--- src/rtl/uart_pkg.sv ---
// Shared UART definitions: default line parameters, transmit state encoding and
// a constant clog2 helper used to size counters in both UART directions.
package uart_pkg;

  localparam int DEFAULT_CLKS_PER_BIT = 434;  // 50 MHz / 115200 baud
  localparam int DEFAULT_DATA_BITS    = 8;

  typedef enum logic [2:0] {
    TX_IDLE   = 3'd0,
    TX_START  = 3'd1,
    TX_DATA   = 3'd2,
    TX_PARITY = 3'd3,
    TX_STOP   = 3'd4
  } tx_state_e;

  // Ceiling log2 with a floor of 1 bit so a counter never collapses to zero width.
  function automatic int clog2(input int value);
    int result;
    int v;
    result = 0;
    v      = value - 1;
    while (v > 0) begin
      result = result + 1;
      v      = v >> 1;
    end
    if (result == 0) result = 1;
    return result;
  endfunction

endpackage

--- src/rtl/uart_baud_div.sv ---
// Bit-period divider: counts 0..CLKS_PER_BIT-1 and flags the final cycle of each
// bit. Holding clear parks the count at 0 so the next bit starts a full period.
module uart_baud_div
  import uart_pkg::*;
#(
  parameter int CLKS_PER_BIT = DEFAULT_CLKS_PER_BIT
) (
  input  logic clk,
  input  logic rst,
  input  logic clear,
  output logic bit_tick
);

  localparam int            CW   = clog2(CLKS_PER_BIT);
  localparam logic [CW-1:0] LAST = CW'(CLKS_PER_BIT - 1);

  logic [CW-1:0] count;

  // NOTE: clocked state is only ever assigned with <=, so every flop samples the
  // pre-edge value of its neighbours regardless of process evaluation order.
  always_ff @(posedge clk) begin
    if (rst || clear) begin
      count <= '0;
    end else if (count == LAST) begin
      count <= '0;
    end else begin
      count <= count + 1'b1;
    end
  end

  assign bit_tick = (count == LAST);

endmodule

--- src/rtl/uart_tx.sv ---
// UART transmitter: valid/ready byte intake, LSB-first framing with one start and
// one stop bit. Define UART_TX_PARITY_EN to insert an even-parity bit before stop.
module uart_tx
  import uart_pkg::*;
#(
  parameter int CLKS_PER_BIT = DEFAULT_CLKS_PER_BIT,
  parameter int DATA_BITS    = DEFAULT_DATA_BITS
) (
  input  logic                 clk,
  input  logic                 rst,
  input  logic [DATA_BITS-1:0] tx_data,
  input  logic                 tx_valid,
  output logic                 tx_ready,
  output logic                 TxD,
  output logic                 busy,
  output logic                 tx_done
);

  localparam int            BW       = clog2(DATA_BITS);
  localparam logic [BW-1:0] LAST_BIT = BW'(DATA_BITS - 1);

  tx_state_e            state;
  tx_state_e            state_next;
  logic                 bit_tick;
  logic                 div_clear;
  logic                 accept;
  logic                 last_bit;
  logic                 txd_next;
  logic [DATA_BITS-1:0] shift_reg;
  logic [DATA_BITS-1:0] shift_next;
  logic [BW-1:0]        bit_cnt;
`ifdef UART_TX_PARITY_EN
  logic                 parity;
`endif

  assign accept    = tx_valid && (state == TX_IDLE);
  assign last_bit  = (bit_cnt == LAST_BIT);
  assign div_clear = (state == TX_IDLE);

  uart_baud_div #(
    .CLKS_PER_BIT(CLKS_PER_BIT)
  ) u_baud_div (
    .clk     (clk),
    .rst     (rst),
    .clear   (div_clear),
    .bit_tick(bit_tick)
  );

  // State register
  always_ff @(posedge clk) begin
    if (rst) begin
      state <= TX_IDLE;
    end else begin
      state <= state_next;
    end
  end

  // Next-state logic
  // NOTE: state_next takes a default before the case so no path leaves it
  // unassigned; without it synthesis would infer a latch.
  always_comb begin
    state_next = state;
    case (state)
      TX_IDLE:  if (accept)   state_next = TX_START;
      TX_START: if (bit_tick) state_next = TX_DATA;
      TX_DATA: begin
        if (bit_tick && last_bit) begin
`ifdef UART_TX_PARITY_EN
          state_next = TX_PARITY;
`else
          state_next = TX_STOP;
`endif
        end
      end
`ifdef UART_TX_PARITY_EN
      TX_PARITY: if (bit_tick) state_next = TX_STOP;
`endif
      TX_STOP:  if (bit_tick) state_next = TX_IDLE;
      default:  state_next = TX_IDLE;
    endcase
  end

  // Shift register input: load on handshake, shift out one bit per data tick.
  always_comb begin
    shift_next = shift_reg;
    if (accept) begin
      shift_next = tx_data;
    end else if ((state == TX_DATA) && bit_tick) begin
      shift_next = shift_reg >> 1;
    end
  end

  // NOTE: the shift register is reset too, so an abandoned frame leaves no
  // stale byte behind; it is a handful of flops, not a memory array.
  always_ff @(posedge clk) begin
    if (rst) begin
      shift_reg <= '0;
      bit_cnt   <= '0;
    end else begin
      shift_reg <= shift_next;
      if (state == TX_IDLE) begin
        bit_cnt <= '0;
      end else if ((state == TX_DATA) && bit_tick) begin
        bit_cnt <= last_bit ? '0 : bit_cnt + 1'b1;
      end
    end
  end

`ifdef UART_TX_PARITY_EN
  // Even parity is captured with the byte since the shift register is consumed.
  always_ff @(posedge clk) begin
    if (rst) begin
      parity <= 1'b0;
    end else if (accept) begin
      parity <= ^tx_data;
    end
  end
`endif

  // Output logic; the line level is decoded from the upcoming state and then
  // registered so TxD changes exactly on bit boundaries with no glitches.
  always_comb begin
    tx_ready = (state == TX_IDLE);
    busy     = (state != TX_IDLE);
    tx_done  = (state == TX_STOP) && bit_tick;
    txd_next = 1'b1;
    case (state_next)
      TX_START:  txd_next = 1'b0;
      TX_DATA:   txd_next = shift_next[0];
`ifdef UART_TX_PARITY_EN
      TX_PARITY: txd_next = parity;
`endif
      default:   txd_next = 1'b1;
    endcase
  end

  always_ff @(posedge clk) begin
    if (rst) begin
      TxD <= 1'b1;
    end else begin
      TxD <= txd_next;
    end
  end

endmodule

--- config.mk ---
export PLATFORM = ihp-sg13g2
export DESIGN_NAME = uart_tx
export DESIGN_NICKNAME = d
export VERILOG_FILES = /design/src/rtl/uart_pkg.sv /design/src/rtl/uart_baud_div.sv /design/src/rtl/uart_tx.sv
export SDC_FILE = /design/constraint.sdc
export NUM_CORES = 1
export LEC_CHECK = 0
export BUFFER_PORTS_ARGS = -buffer_cell sg13g2_buf_2
export CAP_MARGIN = 10
export CELL_PAD_IN_SITES_DETAIL_PLACEMENT = 1
export CELL_PAD_IN_SITES_GLOBAL_PLACEMENT = 1
export CORE_MARGIN = 20
export CORE_UTILIZATION = 46
export DETAILED_ROUTE_END_ITERATION = 12
export PLACE_DENSITY = 0.83
export SYNTH_ARGS = -nofsm -noshare
export SYNTH_HDL_FRONTEND = slang
export SYNTH_HIERARCHICAL = 1
export SYNTH_SLANG_ARGS = --single-unit
--- constraint.sdc ---
create_clock -name clk -period 1.5 [get_ports clk]
set_input_delay 0.45 -clock clk [delete_from_list [all_inputs] [get_ports clk]]
set_output_delay 0.45 -clock clk [all_outputs]
set_load 0.01 [all_outputs]
* After elaboration in Yosys (flattened, before gate mapping)
Index checks and enable logic that the tools add are counted.
W data, S select, Z words.
** Word-level totals
- Register bits after elaboration :: 24
- Latch bits :: 0
- RAM bits :: 0
- ROM bits :: 0
- Bits of input ports :: 11
- Output and inout port bits :: 4
- Logic and storage cells :: 34
- Memories kept :: 0
** Operators by class
- Add/subtract/negate cells :: 2
- Multiply operators :: 0
- Div/mod/pow operators :: 0
- Order comparisons :: 0
- Eq/ne operators :: 7
- Shift operators :: 0
- Mux-type cells :: 9
- Bitwise logic cells :: 0
- Reduce and logical (&&, ||, !) cells :: 10
** Operators with widths (count)
- $mux W8 :: 2
- $mux W3 :: 5
- $pmux W3 S4 :: 1
- $add A9 B1 Y9 const B :: 1
- $eq A9 B9 Y1 const B :: 1
- $eq A3 B1 Y1 const B :: 2
- $eq A3 B2 Y1 const B :: 2
- $eq A3 B3 Y1 const B :: 2
- $logic_and A1 B1 Y1 :: 4
- $reduce_or A2 Y1 :: 2
- $add A3 B1 Y3 const B :: 1
- $logic_not A3 Y1 :: 1
- $reduce_bool A3 Y1 :: 1
- $pmux W1 S2 :: 1
- $reduce_bool A2 Y1 :: 1
- $logic_or A1 B1 Y1 :: 1

* Longest topological paths before layout
Gate-level depths: netlist of the first run.
- Depth in word-level cells :: 6
- Gate-level depth with buffers :: 8
- Mapped depth without buffers :: 7

* Modules after synthesis
Netlist of the first run, hierarchy kept.
** Modules (own cells, without submodules)
- uart_tx :: times used 1, cells each 77, area an instance 1345.9 um2, seq. area each 734.8 um2
- uart_baud_div :: times used 1, cells each 49, area an instance 869.1 um2, seq. area each 440.9 um2

* Worst setup path after synthesis of the first run
OpenSTA, ideal clock, no wires.
- Path type :: register to output
- Start point :: register u_baud_div.count[0]
- End point :: output tx_done
- Arrival :: 0.912 ns
- Required time :: 1.050 ns
- Slack :: 0.138 ns
- Stages on the path, launching flop included :: 6
- Path buffers :: 0
- Cells stage by stage :: dfrbpq_1 > nand2b_1 > nor4_2 > and2_1 > inv_1 > nor4_1
** On the way
- Word-level cells in the longest chain between the ends :: 2
** RTL lines
- from (decl) :: RTL line uart_baud_div.sv:17 : logic [CW-1:0] count;
- from (signal assigned) :: RTL line uart_baud_div.sv:27 : count <= count + 1'b1;
- $eq A9 B9 Y1 :: RTL line uart_baud_div.sv:31 : assign bit_tick = (count == LAST);
- net bit_tick :: RTL line uart_tx.sv:24 : logic bit_tick;
- $logic_and A1 B1 Y1 :: RTL line uart_tx.sv:125 : tx_done = (state == TX_STOP) && bit_tick;
- to (decl) :: RTL line uart_tx.sv:16 : output logic tx_done
The timed path passes the listed nets, and every way through them passes these cells.

* Worst setup path in the final report of the first run
- Start point :: register u_baud_div.count[1]
- End point :: output tx_done
The elaborated chain is that of the path after synthesis.

==> PnR_summary.wiki, run 1 <==
{| class="wikitable"
! Metric !! Value
|-
| TritonCTS sink count || 24
|-
| Failing checks || negative setup slack
|-
| Initial Utilization || 49.88%
|-
| Count of different cell masters after synthesis || 26
|-
| Worst slew margin relative to its limit || 85.44%
|-
| Final slew viol count || 0
|-
| Internal power contribution || 0.0009747 W
|-
| Multi-input gate area in the final layout || 948.9 µm²
|-
| Class of the most critical setup path || flip-flop to output pin
|-
| Routed WL || 5023 µm
|-
| Element type at the critical path start || flip-flop
|-
| Post-DR wirelength/cell || 25.89 µm
|-
| Crit Path Max Fanout || 4
|-
| Source-to-sink clock delay at the later pin of the worst-skew pair || 210 ps
|-
| Worst path cell trace || nand2b_1, nor4_2, buf_1, and2_2, inv_2, nor4_2, buf_2
|-
| Number of remaining DRC errors || 0
|-
| Metal4 global-route usage || 0.2383%
|-
| Max-fanout violation count || 0
|-
| Maximum VDD drop || 3.837 mV
|-
| Pwr Total || 0.001161 W
|-
| Antenna cell count || 0
|-
| Via count of the first global-routing pass || 1191
|-
| Overflow after GRT || 0
|-
| Metal2 demand-to-capacity share in global routing || 15.21%
|-
| Core Footprint || 4442 µm²
|-
| Library cell appearing most often on the critical path || nor4_2
|-
| Largest net degree at the start of global routing || 9
|-
| Total length of routed Metal3 wires || 1877 µm
|-
| Pre-CTS setup slack || 59.51 ps
|-
| Die Ht || 109.4 µm
|-
| Metal4 routed WL || 273 µm
|-
| Clock network power share || 17.3%
|-
| Synthesized area per cell || 17.58 µm²
|-
| Die width || 109.4 µm
|-
| Fraction of synthesized cell area taken by the top area cell type || 53.08%
|-
| Most used routing layer || Metal2
|-
| # hold bufs at CTS || 0
|-
| Most frequently used cell type in the post-synthesis netlist || dfrbpq_1
|-
| Slowest stage delay, CP || 220 ps
|-
| Antenna violations before repair || 0
|-
| 1st-pass router iterations || 4
|-
| Sum of routed wire segments on Metal2 || 2872 µm
|-
| Area taken by flip-flops and latches || 1188 µm²
|-
| Final setup violation count || 14
|-
| Shortest clock period the worst path allows after layout || 1669 ps
|-
| Total number of placement rows || 17
|-
| Worst clock skew || 9.581 ps
|-
| Clock slew at the register clock pins of the worst setup and hold paths || 70 ps
|-
| Post-DRT Antenna Nets || 0
|-
| Tapcells || 0
|-
| Sum of net half-perimeters after detailed placement || 3035 µm
|-
| Total number of yosys warnings || 4
|-
| Maximum clock frequency || 599.1 MHz
|-
| Combinational cell fraction of total power || 6.1%
|-
| Number of nets in the finished design || 207
|-
| Final Cycle Share || 111.3%
|-
| Largest register FFs || 9
|-
| Ports placed on the boundary || 15
|-
| Critical path endpoint category || output pin
|-
| Part of the total power dissipated in sequential elements || 76.5%
|-
| Dominant cell type by area after synthesis || dfrbpq_1
|-
| Wire length of the first global-routing pass || 7344 µm
|-
| PD cells || 418.9 nW/µm²
|-
| Transition at the pin with the smallest max-transition slack || 365.1 ps
|-
| First-iteration detailed-routing DRC count || 80
|-
| Top flip-flop cell by instance count after synthesis || dfrbpq_1
|-
| Endpoints failing hold || 0
|-
| Cell types with the highest counts after synthesis || dfrbpq_1 (24), nor3_1 (11), a21oi_1 (10), a22oi_1 (9), nand2_1 (9)
|-
| Global Route Metal3 Usage || 7.683%
|-
| Portion of the post-synthesis area used by sequential elements || 53.08%
|-
| Post-route standard cell area excluding fillers || 2772 µm²
|-
| Clock tree from TritonCTS || done
|-
| Number of CTS-inserted buffers || 5
|-
| Cell area after synthesis || 2215 µm²
|-
| Leading post-synthesis cells by cell area || dfrbpq_1 (53%), nor3_1 (4.5%), a22oi_1 (4.4%)
|-
| Signal arrival time at the worst endpoint || 1220 ps
|-
| Buffer cell driving the clock tree root || buf_2
|-
| Path category of the worst min-delay check || flip-flop to flip-flop
|-
| Final core utilization || 62.42%
|-
| Clock Tree Buf Depth || 2
|-
| Master of the slowest instance on the critical path || dfrbpq_2
|-
| Setup repair after global routing missed its margin || yes
|-
| Sw Share || 16.06%
|-
| Port bufs || 14
|-
| Total number of vias || 1141
|-
| Result of the run || finished, violations left
|-
| All-Layer GR Usage || 5.524%
|-
| H-tree Lvls || 2
|-
| Net Sw Power || 0.0001865 W
|-
| Die ar. || 11970 µm²
|-
| Placer congestion estimate || 0.4860
|-
| Layout overhead on the synthesized area || 25.14%
|-
| Pleak || 91.41 nW
|-
| Min setup slack post-route || -169.1 ps
|-
| Flip-flop and latch count after synthesis || 24
|-
| Cell count after synthesis || 126
|-
| Fraction of layout cells with a size suffix above 1 || 21.13%
|-
| Max-cap check violation count || 0
|-
| Placed cell area || 2488 µm²
|-
| Vias per cell || 5.881
|-
| Data required time at the worst endpoint || 1050 ps
|-
| Filler Cell Count || 317
|}
cells in the final DEF (no fill, tap or decap):
| cell | synthesis | routed |
|---|---|---|
| a21oi_1 | 10 | 10 |
| a221oi_1 | 5 | 5 |
| a22oi_1 | 9 | 9 |
| and2_1 | 3 | 1 |
| and2_2 | 0 | 2 |
| buf_1 | 2 | 29 |
| buf_2 | 0 | 20 |
| buf_4 | 2 | 2 |
| dfrbpq_1 | 24 | 17 |
| dfrbpq_2 | 0 | 7 |
| inv_1 | 7 | 6 |
| inv_2 | 0 | 1 |
| nand2_1 | 9 | 7 |
| nand2_2 | 0 | 2 |
| nand2b_1 | 1 | 1 |
| nand3_1 | 3 | 3 |
| nand4_1 | 5 | 5 |
| nor2_1 | 4 | 4 |
| nor2b_1 | 3 | 3 |
| nor2b_2 | 2 | 2 |
| nor3_1 | 11 | 10 |
| nor3_2 | 2 | 3 |
| nor4_1 | 3 | 2 |
| nor4_2 | 1 | 2 |
| o21ai_1 | 4 | 4 |
| or2_1 | 2 | 2 |
| or3_1 | 4 | 4 |
| tiehi | 2 | 24 |
| xnor2_1 | 4 | 4 |
| xor2_1 | 3 | 3 |
logic make-up after synthesis:
| group | after synthesis | share of synthesized area (%) |
|---|---|---|
| xor+xnor | 7 | 4.587 |
| simple gates | 53 | 23.51 |
| other cells | 2 | 0.6553 |
| flops | 24 | 53.08 |
| buf+inv | 12 | 4.751 |
| compound gates | 28 | 13.42 |
final cells by class:
class	instances	area share, %
clock buffer	5	1.636
inverter	7	1.440
multi-input combinational	88	34.23
sequential	24	42.87
tie	24	6.283
timing repair buffer	46	13.55
path summary, 6_finish.rpt:
kind,start,depth (start not counted),endpoint,slack (ps)
max reg2reg,u_baud_div/count[1]$_SDFF_PP0_,10,bit_cnt[0]$_SDFFE_PP0P_,-110
min,shift_reg[3]$_SDFFE_PP0P_,2,shift_reg[3]$_SDFFE_PP0P_,310
min reg2reg,shift_reg[3]$_SDFFE_PP0P_,2,shift_reg[3]$_SDFFE_PP0P_,310
max,u_baud_div/count[1]$_SDFF_PP0_,7,tx_done,-170
layer usage:
metal,up-vias,share of wire (%)
Metal2,511,57
Metal4,0,5.4
Metal1,588,-
Metal3,42,37
Metal5,-,0
power by group through the flow:
stage	registers [W]	clock network, W	logic, W
2_1_floorplan	0.000903	0	0.0000394
3_3_place_gp	0.000904	0	0.0000615
3_5_place_dp	0.000905	0	0.0000640
4_1_cts	0.000888	0.000205	0.0000649
5_1_grt	0.000887	0.000228	0.0000802
6_report	0.000889	0.000201	0.0000714
critical path, delay by kind of cell (launching register included):
| kind | cells | cell delay [ps] |
|---|---|---|
| buffers and inverters | 3 | 280 |
| DFF | 1 | 220 |
| and+or+nand+nor | 4 | 540 |
through the flow:
stage | TNS (ps) | instances | hold WS (ps)
2_1_floorplan | 0 | 148 | 278.2
3_3_place_gp | 0 | 164 | 289.3
3_5_place_dp | 0 | 164 | 293.4
4_1_cts | -22.14 | 184 | 312.8
5_1_grt | -2278 | 194 | 335.1
6_report | -1026 | 194 | 309.8
what timing repair did:
action,CTS,global route
resized for setup,10,6
gates cloned,0,0
setup buffers,16,14
setup endpoints to repair,1,17
pin swaps,3,2
No activity file was read; power rests on OpenSTA's default activity.
==> inputs of run 2 (changes only) <==
ABC_AREA = 1   (was default)
CORE_UTILIZATION = 45   (was 46)
==> run 2 against run 1 <==
The flow now finishes without violations. Combinational power fell by 4.9%. Clock-buffer cell count did not move. First-iteration DRC count fell by 53%. Total power fell by 0.80%. Synthesized cell count rose by 7.9%. Worst hold slack got worse by 7.6 ps. Via count fell by 15%. Clock power fell by 2%.
==> PnR_summary.wiki, run 2 <==
{| class="wikitable"
! Metric !! Value
|-
| Result of the run || finished, final reports clean
|-
| Overflow after GRT || 0
|-
| H-tree Lvls || 2
|-
| Most frequently used cell type in the post-synthesis netlist || dfrbpq_1
|-
| Antenna cell count || 0
|-
| Signal arrival time at the worst endpoint || 990 ps
|-
| Core Footprint || 4411 µm²
|-
| Final setup violation count || 0
|-
| Commonest non-fill, non-tap cells in the layout || tiehi (24), dfrbpq_1 (21), nand2_1 (19), buf_2 (19), nor2_1 (14)
|-
| Total number of vias || 970
|-
| Final Cycle Share || 95.69%
|-
| Count of different cell masters after synthesis || 23
|-
| Class of the most critical setup path || flip-flop to output pin
|-
| Largest net degree at the start of global routing || 9
|-
| Die width || 109.1 µm
|-
| Die ar. || 11900 µm²
|-
| Via count of the first global-routing pass || 1041
|-
| Most common cell after layout, fill and taps aside || tiehi
|-
| 1st-pass router iterations || 4
|-
| Vias per cell || 5.301
|-
| Number of remaining DRC errors || 0
|-
| Leading post-synthesis cells by cell area || dfrbpq_1 (55%), nand2_1 (6.4%), a21oi_1 (5.1%)
|-
| Top flip-flop cell by instance count after synthesis || dfrbpq_1
|-
| Area taken by flip-flops and latches || 1181 µm²
|-
| Tapcells || 0
|-
| Max-fanout violation count || 0
|-
| Clock tree from TritonCTS || done
|-
| Pleak || 102.0 nW
|-
| Maximum VDD drop || 2.994 mV
|-
| Layout overhead on the synthesized area || 19.26%
|-
| Total number of placement rows || 17
|-
| Worst slew margin relative to its limit || 90.47%
|-
| Pwr Total || 0.001152 W
|-
| Pre-CTS setup slack || 139.0 ps
|-
| Port bufs || 14
|-
| Setup repair after global routing missed its margin || yes
|-
| Crit Path Max Fanout || 3
|-
| Element type at the critical path start || flip-flop
|-
| Flip-flop and latch count after synthesis || 24
|-
| Worst clock skew || 4.320 ps
|-
| Post-DRT Antenna Nets || 0
|-
| Path category of the worst min-delay check || flip-flop to flip-flop
|-
| Ports placed on the boundary || 15
|-
| Cell types with the highest counts after synthesis || dfrbpq_1 (24), nand2_1 (19), nor2_1 (14), inv_1 (13), a21oi_1 (12)
|-
| Fraction of synthesized cell area taken by the top area cell type || 54.73%
|-
| Routed WL || 3915 µm
|-
| Initial Utilization || 48.70%
|-
| Maximum clock frequency || 696.7 MHz
|-
| Wire length of the first global-routing pass || 6192 µm
|-
| Fraction of layout cells with a size suffix above 1 || 19.13%
|-
| Filler Cell Count || 323
|-
| Number of nets in the finished design || 196
|-
| Largest register FFs || 9
|-
| Total number of yosys warnings || 4
|-
| Dominant cell type by area after synthesis || dfrbpq_1
|-
| Shortest clock period the worst path allows after layout || 1435 ps
|-
| Source-to-sink clock delay at the later pin of the worst-skew pair || 200 ps
|-
| Die Ht || 109.1 µm
|-
| Multi-input gate area in the final layout || 894.5 µm²
|-
| Critical path endpoint category || output pin
|-
| Cell count after synthesis || 136
|-
| PD cells || 449.7 nW/µm²
|-
| Buffer cell driving the clock tree root || buf_2
|-
| Antenna violations before repair || 0
|-
| Transition at the pin with the smallest max-transition slack || 239.0 ps
|-
| Min setup slack post-route || 64.68 ps
|-
| Placer congestion estimate || 0.5099
|-
| Cell area after synthesis || 2148 µm²
|-
| Max-cap check violation count || 0
|-
| All-Layer GR Usage || 4.710%
|-
| Post-DR wirelength/cell || 21.39 µm
|-
| TritonCTS sink count || 24
|-
| Number of CTS-inserted buffers || 5
|-
| Data required time at the worst endpoint || 1050 ps
|-
| Endpoints failing hold || 0
|-
| Clock Tree Buf Depth || 2
|-
| First-iteration detailed-routing DRC count || 38
|-
| Sum of net half-perimeters after detailed placement || 3082 µm
|-
| Final slew viol count || 0
|-
| Clock slew at the register clock pins of the worst setup and hold paths || 70 ps
|-
| Synthesized area per cell || 15.80 µm²
|-
| Portion of the post-synthesis area used by sequential elements || 54.73%
|}
==> run 2: cell count changes in the layout (fill, tap and decap cells not counted), moves of 5 or more <==
cell / before / now
nor2_1: 4 / 14
nand2b_1: 1 / 6
buf_1: 29 / 6
nand2_1: 7 / 19
inv_1: 6 / 11
a221oi_1: 5 / 0
nor3_1: 10 / 3
nand3_1: 3 / 9
==> run 2: power by group <==
group / switching [W] / internal (W)
registers: 0.00000843 / 0.000880
logic: 0.0000423 / 0.0000255
clock network: 0.000129 / 0.0000669
total: 0.000180 / 0.000972
==> run 2: final cells by class <==
class / instances / share of cell area [%]
clock buffers: 5 / 1.771
inverters: 14 / 3.187
multi-input cells: 95 / 34.91
flip-flops and latches: 24 / 46.10
tie cells: 24 / 6.799
repair buffers: 21 / 7.224
==> run 2: layer usage <==
metal	track usage [%]	routed length, µm	up-vias
Metal1	-	-	539
Metal2	12.28	2293	417
Metal3	7.198	1548	14
Metal4	0	73	0
Metal5	0	0	-
==> run 2: logic make-up (layout without fill, tap and decap cells) <==
| group | count (synthesis) | count (layout) | share of synthesized area, % |
|---|---|---|---|
| DFF | 24 | 24 | 54.73 |
| AOI/OAI and AO/OA | 19 | 19 | 8.438 |
| buffers and inverters | 15 | 40 | 3.970 |
| other | 2 | 24 | 0.6757 |
| and+or+nand+nor | 71 | 71 | 28.80 |
| xor gates and xnor gates | 5 | 5 | 3.379 |
==> run 2: worst paths after layout <==
check | start | to | slack [ps] | cells past startpoint
setup / recovery | u_baud_div/count[4]$_SDFF_PP0_ | tx_done | 60 | 5
hold / removal | u_baud_div/count[0]$_SDFF_PP0_ | u_baud_div/count[0]$_SDFF_PP0_ | 300 | 1
setup reg to reg | u_baud_div/count[4]$_SDFF_PP0_ | TxD$_SDFF_PP1_ | 180 | 10
hold reg to reg | u_baud_div/count[0]$_SDFF_PP0_ | u_baud_div/count[0]$_SDFF_PP0_ | 300 | 1
==> run 2: critical path, cell delays in order, from the launching register on <==
cell	delay (ps)
dfrbpq_1	220
nand2_1	130
nor4_2	160
inv_1	80
nor4_2	90
buf_2	110
==> run 2: timing repair <==
action                     4_1_cts  5_1_grt
resized for setup                6        1
hold buffers                     0        0
pin swaps                        2        2
setup buffers                    2        2
setup endpoints to repair        1        3
gates cloned                     0        0
==> run 2: metrics by stage <==
| stage | cell area, µm² | std cells | utilization [%] | TNS [ps] | hold slack, ps |
|---|---|---|---|---|---|
| final | 2562 | 183 | 58.08 | 0 | 302.2 |
| after global routing | 2562 | 183 | 58.08 | -63.85 | 317.5 |
| after global placement | 2449 | 174 | 55.53 | 0 | 280.0 |
| after CTS | 2538 | 181 | 57.55 | 0 | 300.5 |
| after floorplan | 2308 | 158 | - | 0 | 265.6 |
| after detailed placement | 2449 | 174 | 55.53 | 0 | 287.9 |
==> inputs of run 3 (changes only) <==
CAP_MARGIN = default   (was 10)
CORE_UTILIZATION = 48   (was 45)
PLACE_DENSITY = 0.88   (was 0.83)
TNS_END_PERCENT = 5   (was default)
clock period = 1.8 ns   (was 1.5 ns; I/O delays follow)
==> run 3 against run 2 <==
Combinational power decreased by 18%. Critical path depth grew 1. Via count down 1.5%. Core utilization up 3.9 points. Cell area fell by 2.3%. Sequential power decreased by 17%. Critical path type unchanged.
==> PnR_summary.wiki, run 3 (synthesized netlist as in run 2, its figures left out) <==
{| class="wikitable"
! Metric !! Value
|-
| Result of the run || finished, final reports clean
|-
| Path category of the worst min-delay check || flip-flop to flip-flop
|-
| Sum of routed wire segments on Metal2 || 2079 µm
|-
| Vias per cell || 5.306
|-
| Commonest non-fill, non-tap cells in the layout || dfrbpq_1 (24), tiehi (24), nand2_1 (19), buf_2 (19), nor2_1 (14)
|-
| Min setup slack post-route || 165.1 ps
|-
| Die ar. || 11430 µm²
|-
| Sw Share || 15.67%
|-
| Post-DR wirelength/cell || 20.27 µm
|-
| Number of nets in the finished design || 193
|-
| Worst Hold Path Cells || 2
|-
| Die Ht || 106.9 µm
|-
| Slowest stage delay, CP || 230 ps
|-
| Element type at the critical path start || flip-flop
|-
| Pwr Total || 0.0009598 W
|-
| Crit Path Max Fanout || 5
|-
| Total number of placement rows || 16
|-
| Critical path endpoint category || output pin
|-
| Worst clock skew || 8.338 ps
|-
| Ports placed on the boundary || 15
|-
| Clock tree from TritonCTS || done
|-
| Metal4 routed WL || 11 µm
|-
| Worst path cell trace || inv_1, nand4_1, nor4_1, inv_1, nor4_1, buf_2
|-
| Number of CTS-inserted buffers || 5
|-
| Register-to-register setup slack || 460 ps
|-
| Total number of vias || 955
|-
| Core Footprint || 4035 µm²
|-
| Filler Cell Count || 289
|-
| Buffer cell driving the clock tree root || buf_2
|-
| Initial Utilization || 53.24%
|-
| Net Sw Power || 0.0001504 W
|-
| Largest net degree at the start of global routing || 9
|-
| All-Layer GR Usage || 5.115%
|-
| Final Cycle Share || 90.83%
|-
| Overflow after GRT || 0
|-
| Final setup violation count || 0
|-
| Worst hold endpoint || shift_reg[7]$_SDFFE_PP0P_
|-
| Internal power contribution || 0.0008094 W
|-
| Non-filler instance count after layout || 180
|-
| Antenna violations before repair || 0
|-
| Clock Tree Buf Depth || 2
|-
| Combinational cell fraction of total power || 5.8%
|-
| Total length of routed Metal3 wires || 1557 µm
|-
| Post-DRT Antenna Nets || 0
|-
| Count of buffer and inverter cells on the critical path || 3
|-
| Pleak || 82.71 nW
|-
| Master of the slowest instance on the critical path || dfrbpq_1
|-
| Number of instances in the placed design || 173
|-
| Number of gates resized after CTS || 0
|-
| Class of the most critical setup path || flip-flop to output pin
|-
| Placer congestion estimate || 0.4995
|-
| Wire length of the first global-routing pass || 6264 µm
|-
| Die width || 106.9 µm
|-
| Source of the worst register-to-register timing path || u_baud_div/count[6]$_SDFF_PP0_
|-
| Endpoints failing hold || 0
|-
| Maximum VDD drop || 2.646 mV
|-
| Port bufs || 14
|-
| Worst slew margin relative to its limit || 91.35%
|-
| PD cells || 383.6 nW/µm²
|-
| Shortest clock period the worst path allows after layout || 1635 ps
|-
| Tapcells || 0
|-
| Max-fanout violation count || 0
|-
| Data required time at the worst endpoint || 1260 ps
|-
| Setup repair after global routing missed its margin || no
|-
| Max-cap check violation count || 0
|-
| First-iteration detailed-routing DRC count || 34
|-
| Largest register FFs || 9
|-
| Part of the total power dissipated in sequential elements || 77.0%
|-
| Antenna cell count || 0
|-
| Final slew viol count || 0
|-
| Layout overhead on the synthesized area || 16.47%
|-
| 1st-pass router iterations || 4
|-
| Endpoint of the worst register-to-register path || bit_cnt[2]$_SDFFE_PP0P_
|-
| Sum of net half-perimeters after detailed placement || 2911 µm
|-
| Signal arrival time at the worst endpoint || 1090 ps
|-
| Transition at the pin with the smallest max-transition slack || 216.9 ps
|-
| Pre-CTS setup slack || 335.6 ps
|-
| Post-Route Setup TNS || 0 ps
|-
| HP Start || shift_reg[7]$_SDFFE_PP0P_
|-
| Category of cells accounting for the largest share of critical-path delay || simple AND/OR/NAND/NOR gates
|-
| Fraction of layout cells with a size suffix above 1 || 15.00%
|-
| Source-to-sink clock delay at the later pin of the worst-skew pair || 200 ps
|-
| Reg2Reg Depth || 10
|-
| H-tree Lvls || 2
|-
| Clock slew at the register clock pins of the worst setup and hold paths || 70 ps
|-
| Routed WL || 3648 µm
|-
| Number of remaining DRC errors || 0
|-
| TritonCTS sink count || 24
|-
| Via count of the first global-routing pass || 1041
|-
| Clock network power share || 17.2%
|-
| Maximum clock frequency || 611.7 MHz
|}
==> run 3: changes by cell type in the layout (fill, tap and decap cells not counted) <==
cell      delta
inv_1        +2
buf_4        -1
dfrbpq_2     -3
nor4_1       +2
nor4_2       -2
dfrbpq_1     +3
buf_1        -2
inv_2        -2
==> run 3: power groups by stage <==
stage	combinational [W]	sequential, W	clock (W)
2_1_floorplan	0.0000345	0.000752	0
3_3_place_gp	0.0000533	0.000753	0
3_5_place_dp	0.0000553	0.000753	0
4_1_cts	0.0000555	0.000738	0.000172
5_1_grt	0.0000648	0.000738	0.000192
6_report	0.0000560	0.000739	0.000165
==> run 3: timing repair <==
action	CTS	global route
endpoints found under the setup margin	0	1
hold buffers	0	0
setup buffers	0	2
==> run 3: area by class of cell <==
| cell class | count | area, µm² | share of cell area [%] |
|---|---|---|---|
| clock buffer | 5 | 45.36 | 1.813 |
| inverter | 14 | 78.02 | 3.118 |
| multi-input combinational | 95 | 872.7 | 34.88 |
| sequential | 24 | 1176 | 46.99 |
| tie | 24 | 174.2 | 6.962 |
| timing repair buffer | 18 | 156.0 | 6.236 |
==> run 3: metrics by stage <==
stage | utilization (%) | area (µm²) | hold slack, ps
2_1_floorplan | - | 2308 | 265.6
3_3_place_gp | 60.52 | 2442 | 288.2
3_5_place_dp | 60.52 | 2442 | 291.1
4_1_cts | 61.65 | 2488 | 311.6
5_1_grt | 62.01 | 2502 | 339.7
6_report | 62.01 | 2502 | 309.8
==> run 3: how the worst max path moves through the flow <==
stage | start | to | slack, ps | depth (start not counted)
5_1_grt | u_baud_div/count[6]$_SDFF_PP0_ | tx_done | 20 | 6
6_report | u_baud_div/count[6]$_SDFF_PP0_ | tx_done | 170 | 6
3_3_place_gp | u_baud_div/count[6]$_SDFF_PP0_ | tx_done | 370 | 6
4_1_cts | u_baud_div/count[6]$_SDFF_PP0_ | tx_done | 90 | 6
3_5_place_dp | u_baud_div/count[6]$_SDFF_PP0_ | tx_done | 340 | 6
2_1_floorplan | u_baud_div/count[3]$_SDFF_PP0_ | tx_done | 300 | 5
==> run 3: layer usage <==
layer | part of all wire, % | GRT usage (%) | vias up
Metal4 | 0.30 | 0 | 0
Metal1 | - | - | 533
Metal3 | 43 | 7.768 | 6
Metal5 | 0 | 0 | -
Metal2 | 57 | 13.41 | 416
==> run 3: worst reg2reg max path, stage delays in order, from the launching register on <==
cell and delay (ps):
dfrbpq_1 230, inv_1 70, nand4_1 110, nor4_1 160, inv_1 100, buf_1 100
nor2_2 170, nand2_2 90, nor2_2 70, xnor2_1 100, nor2_1 40
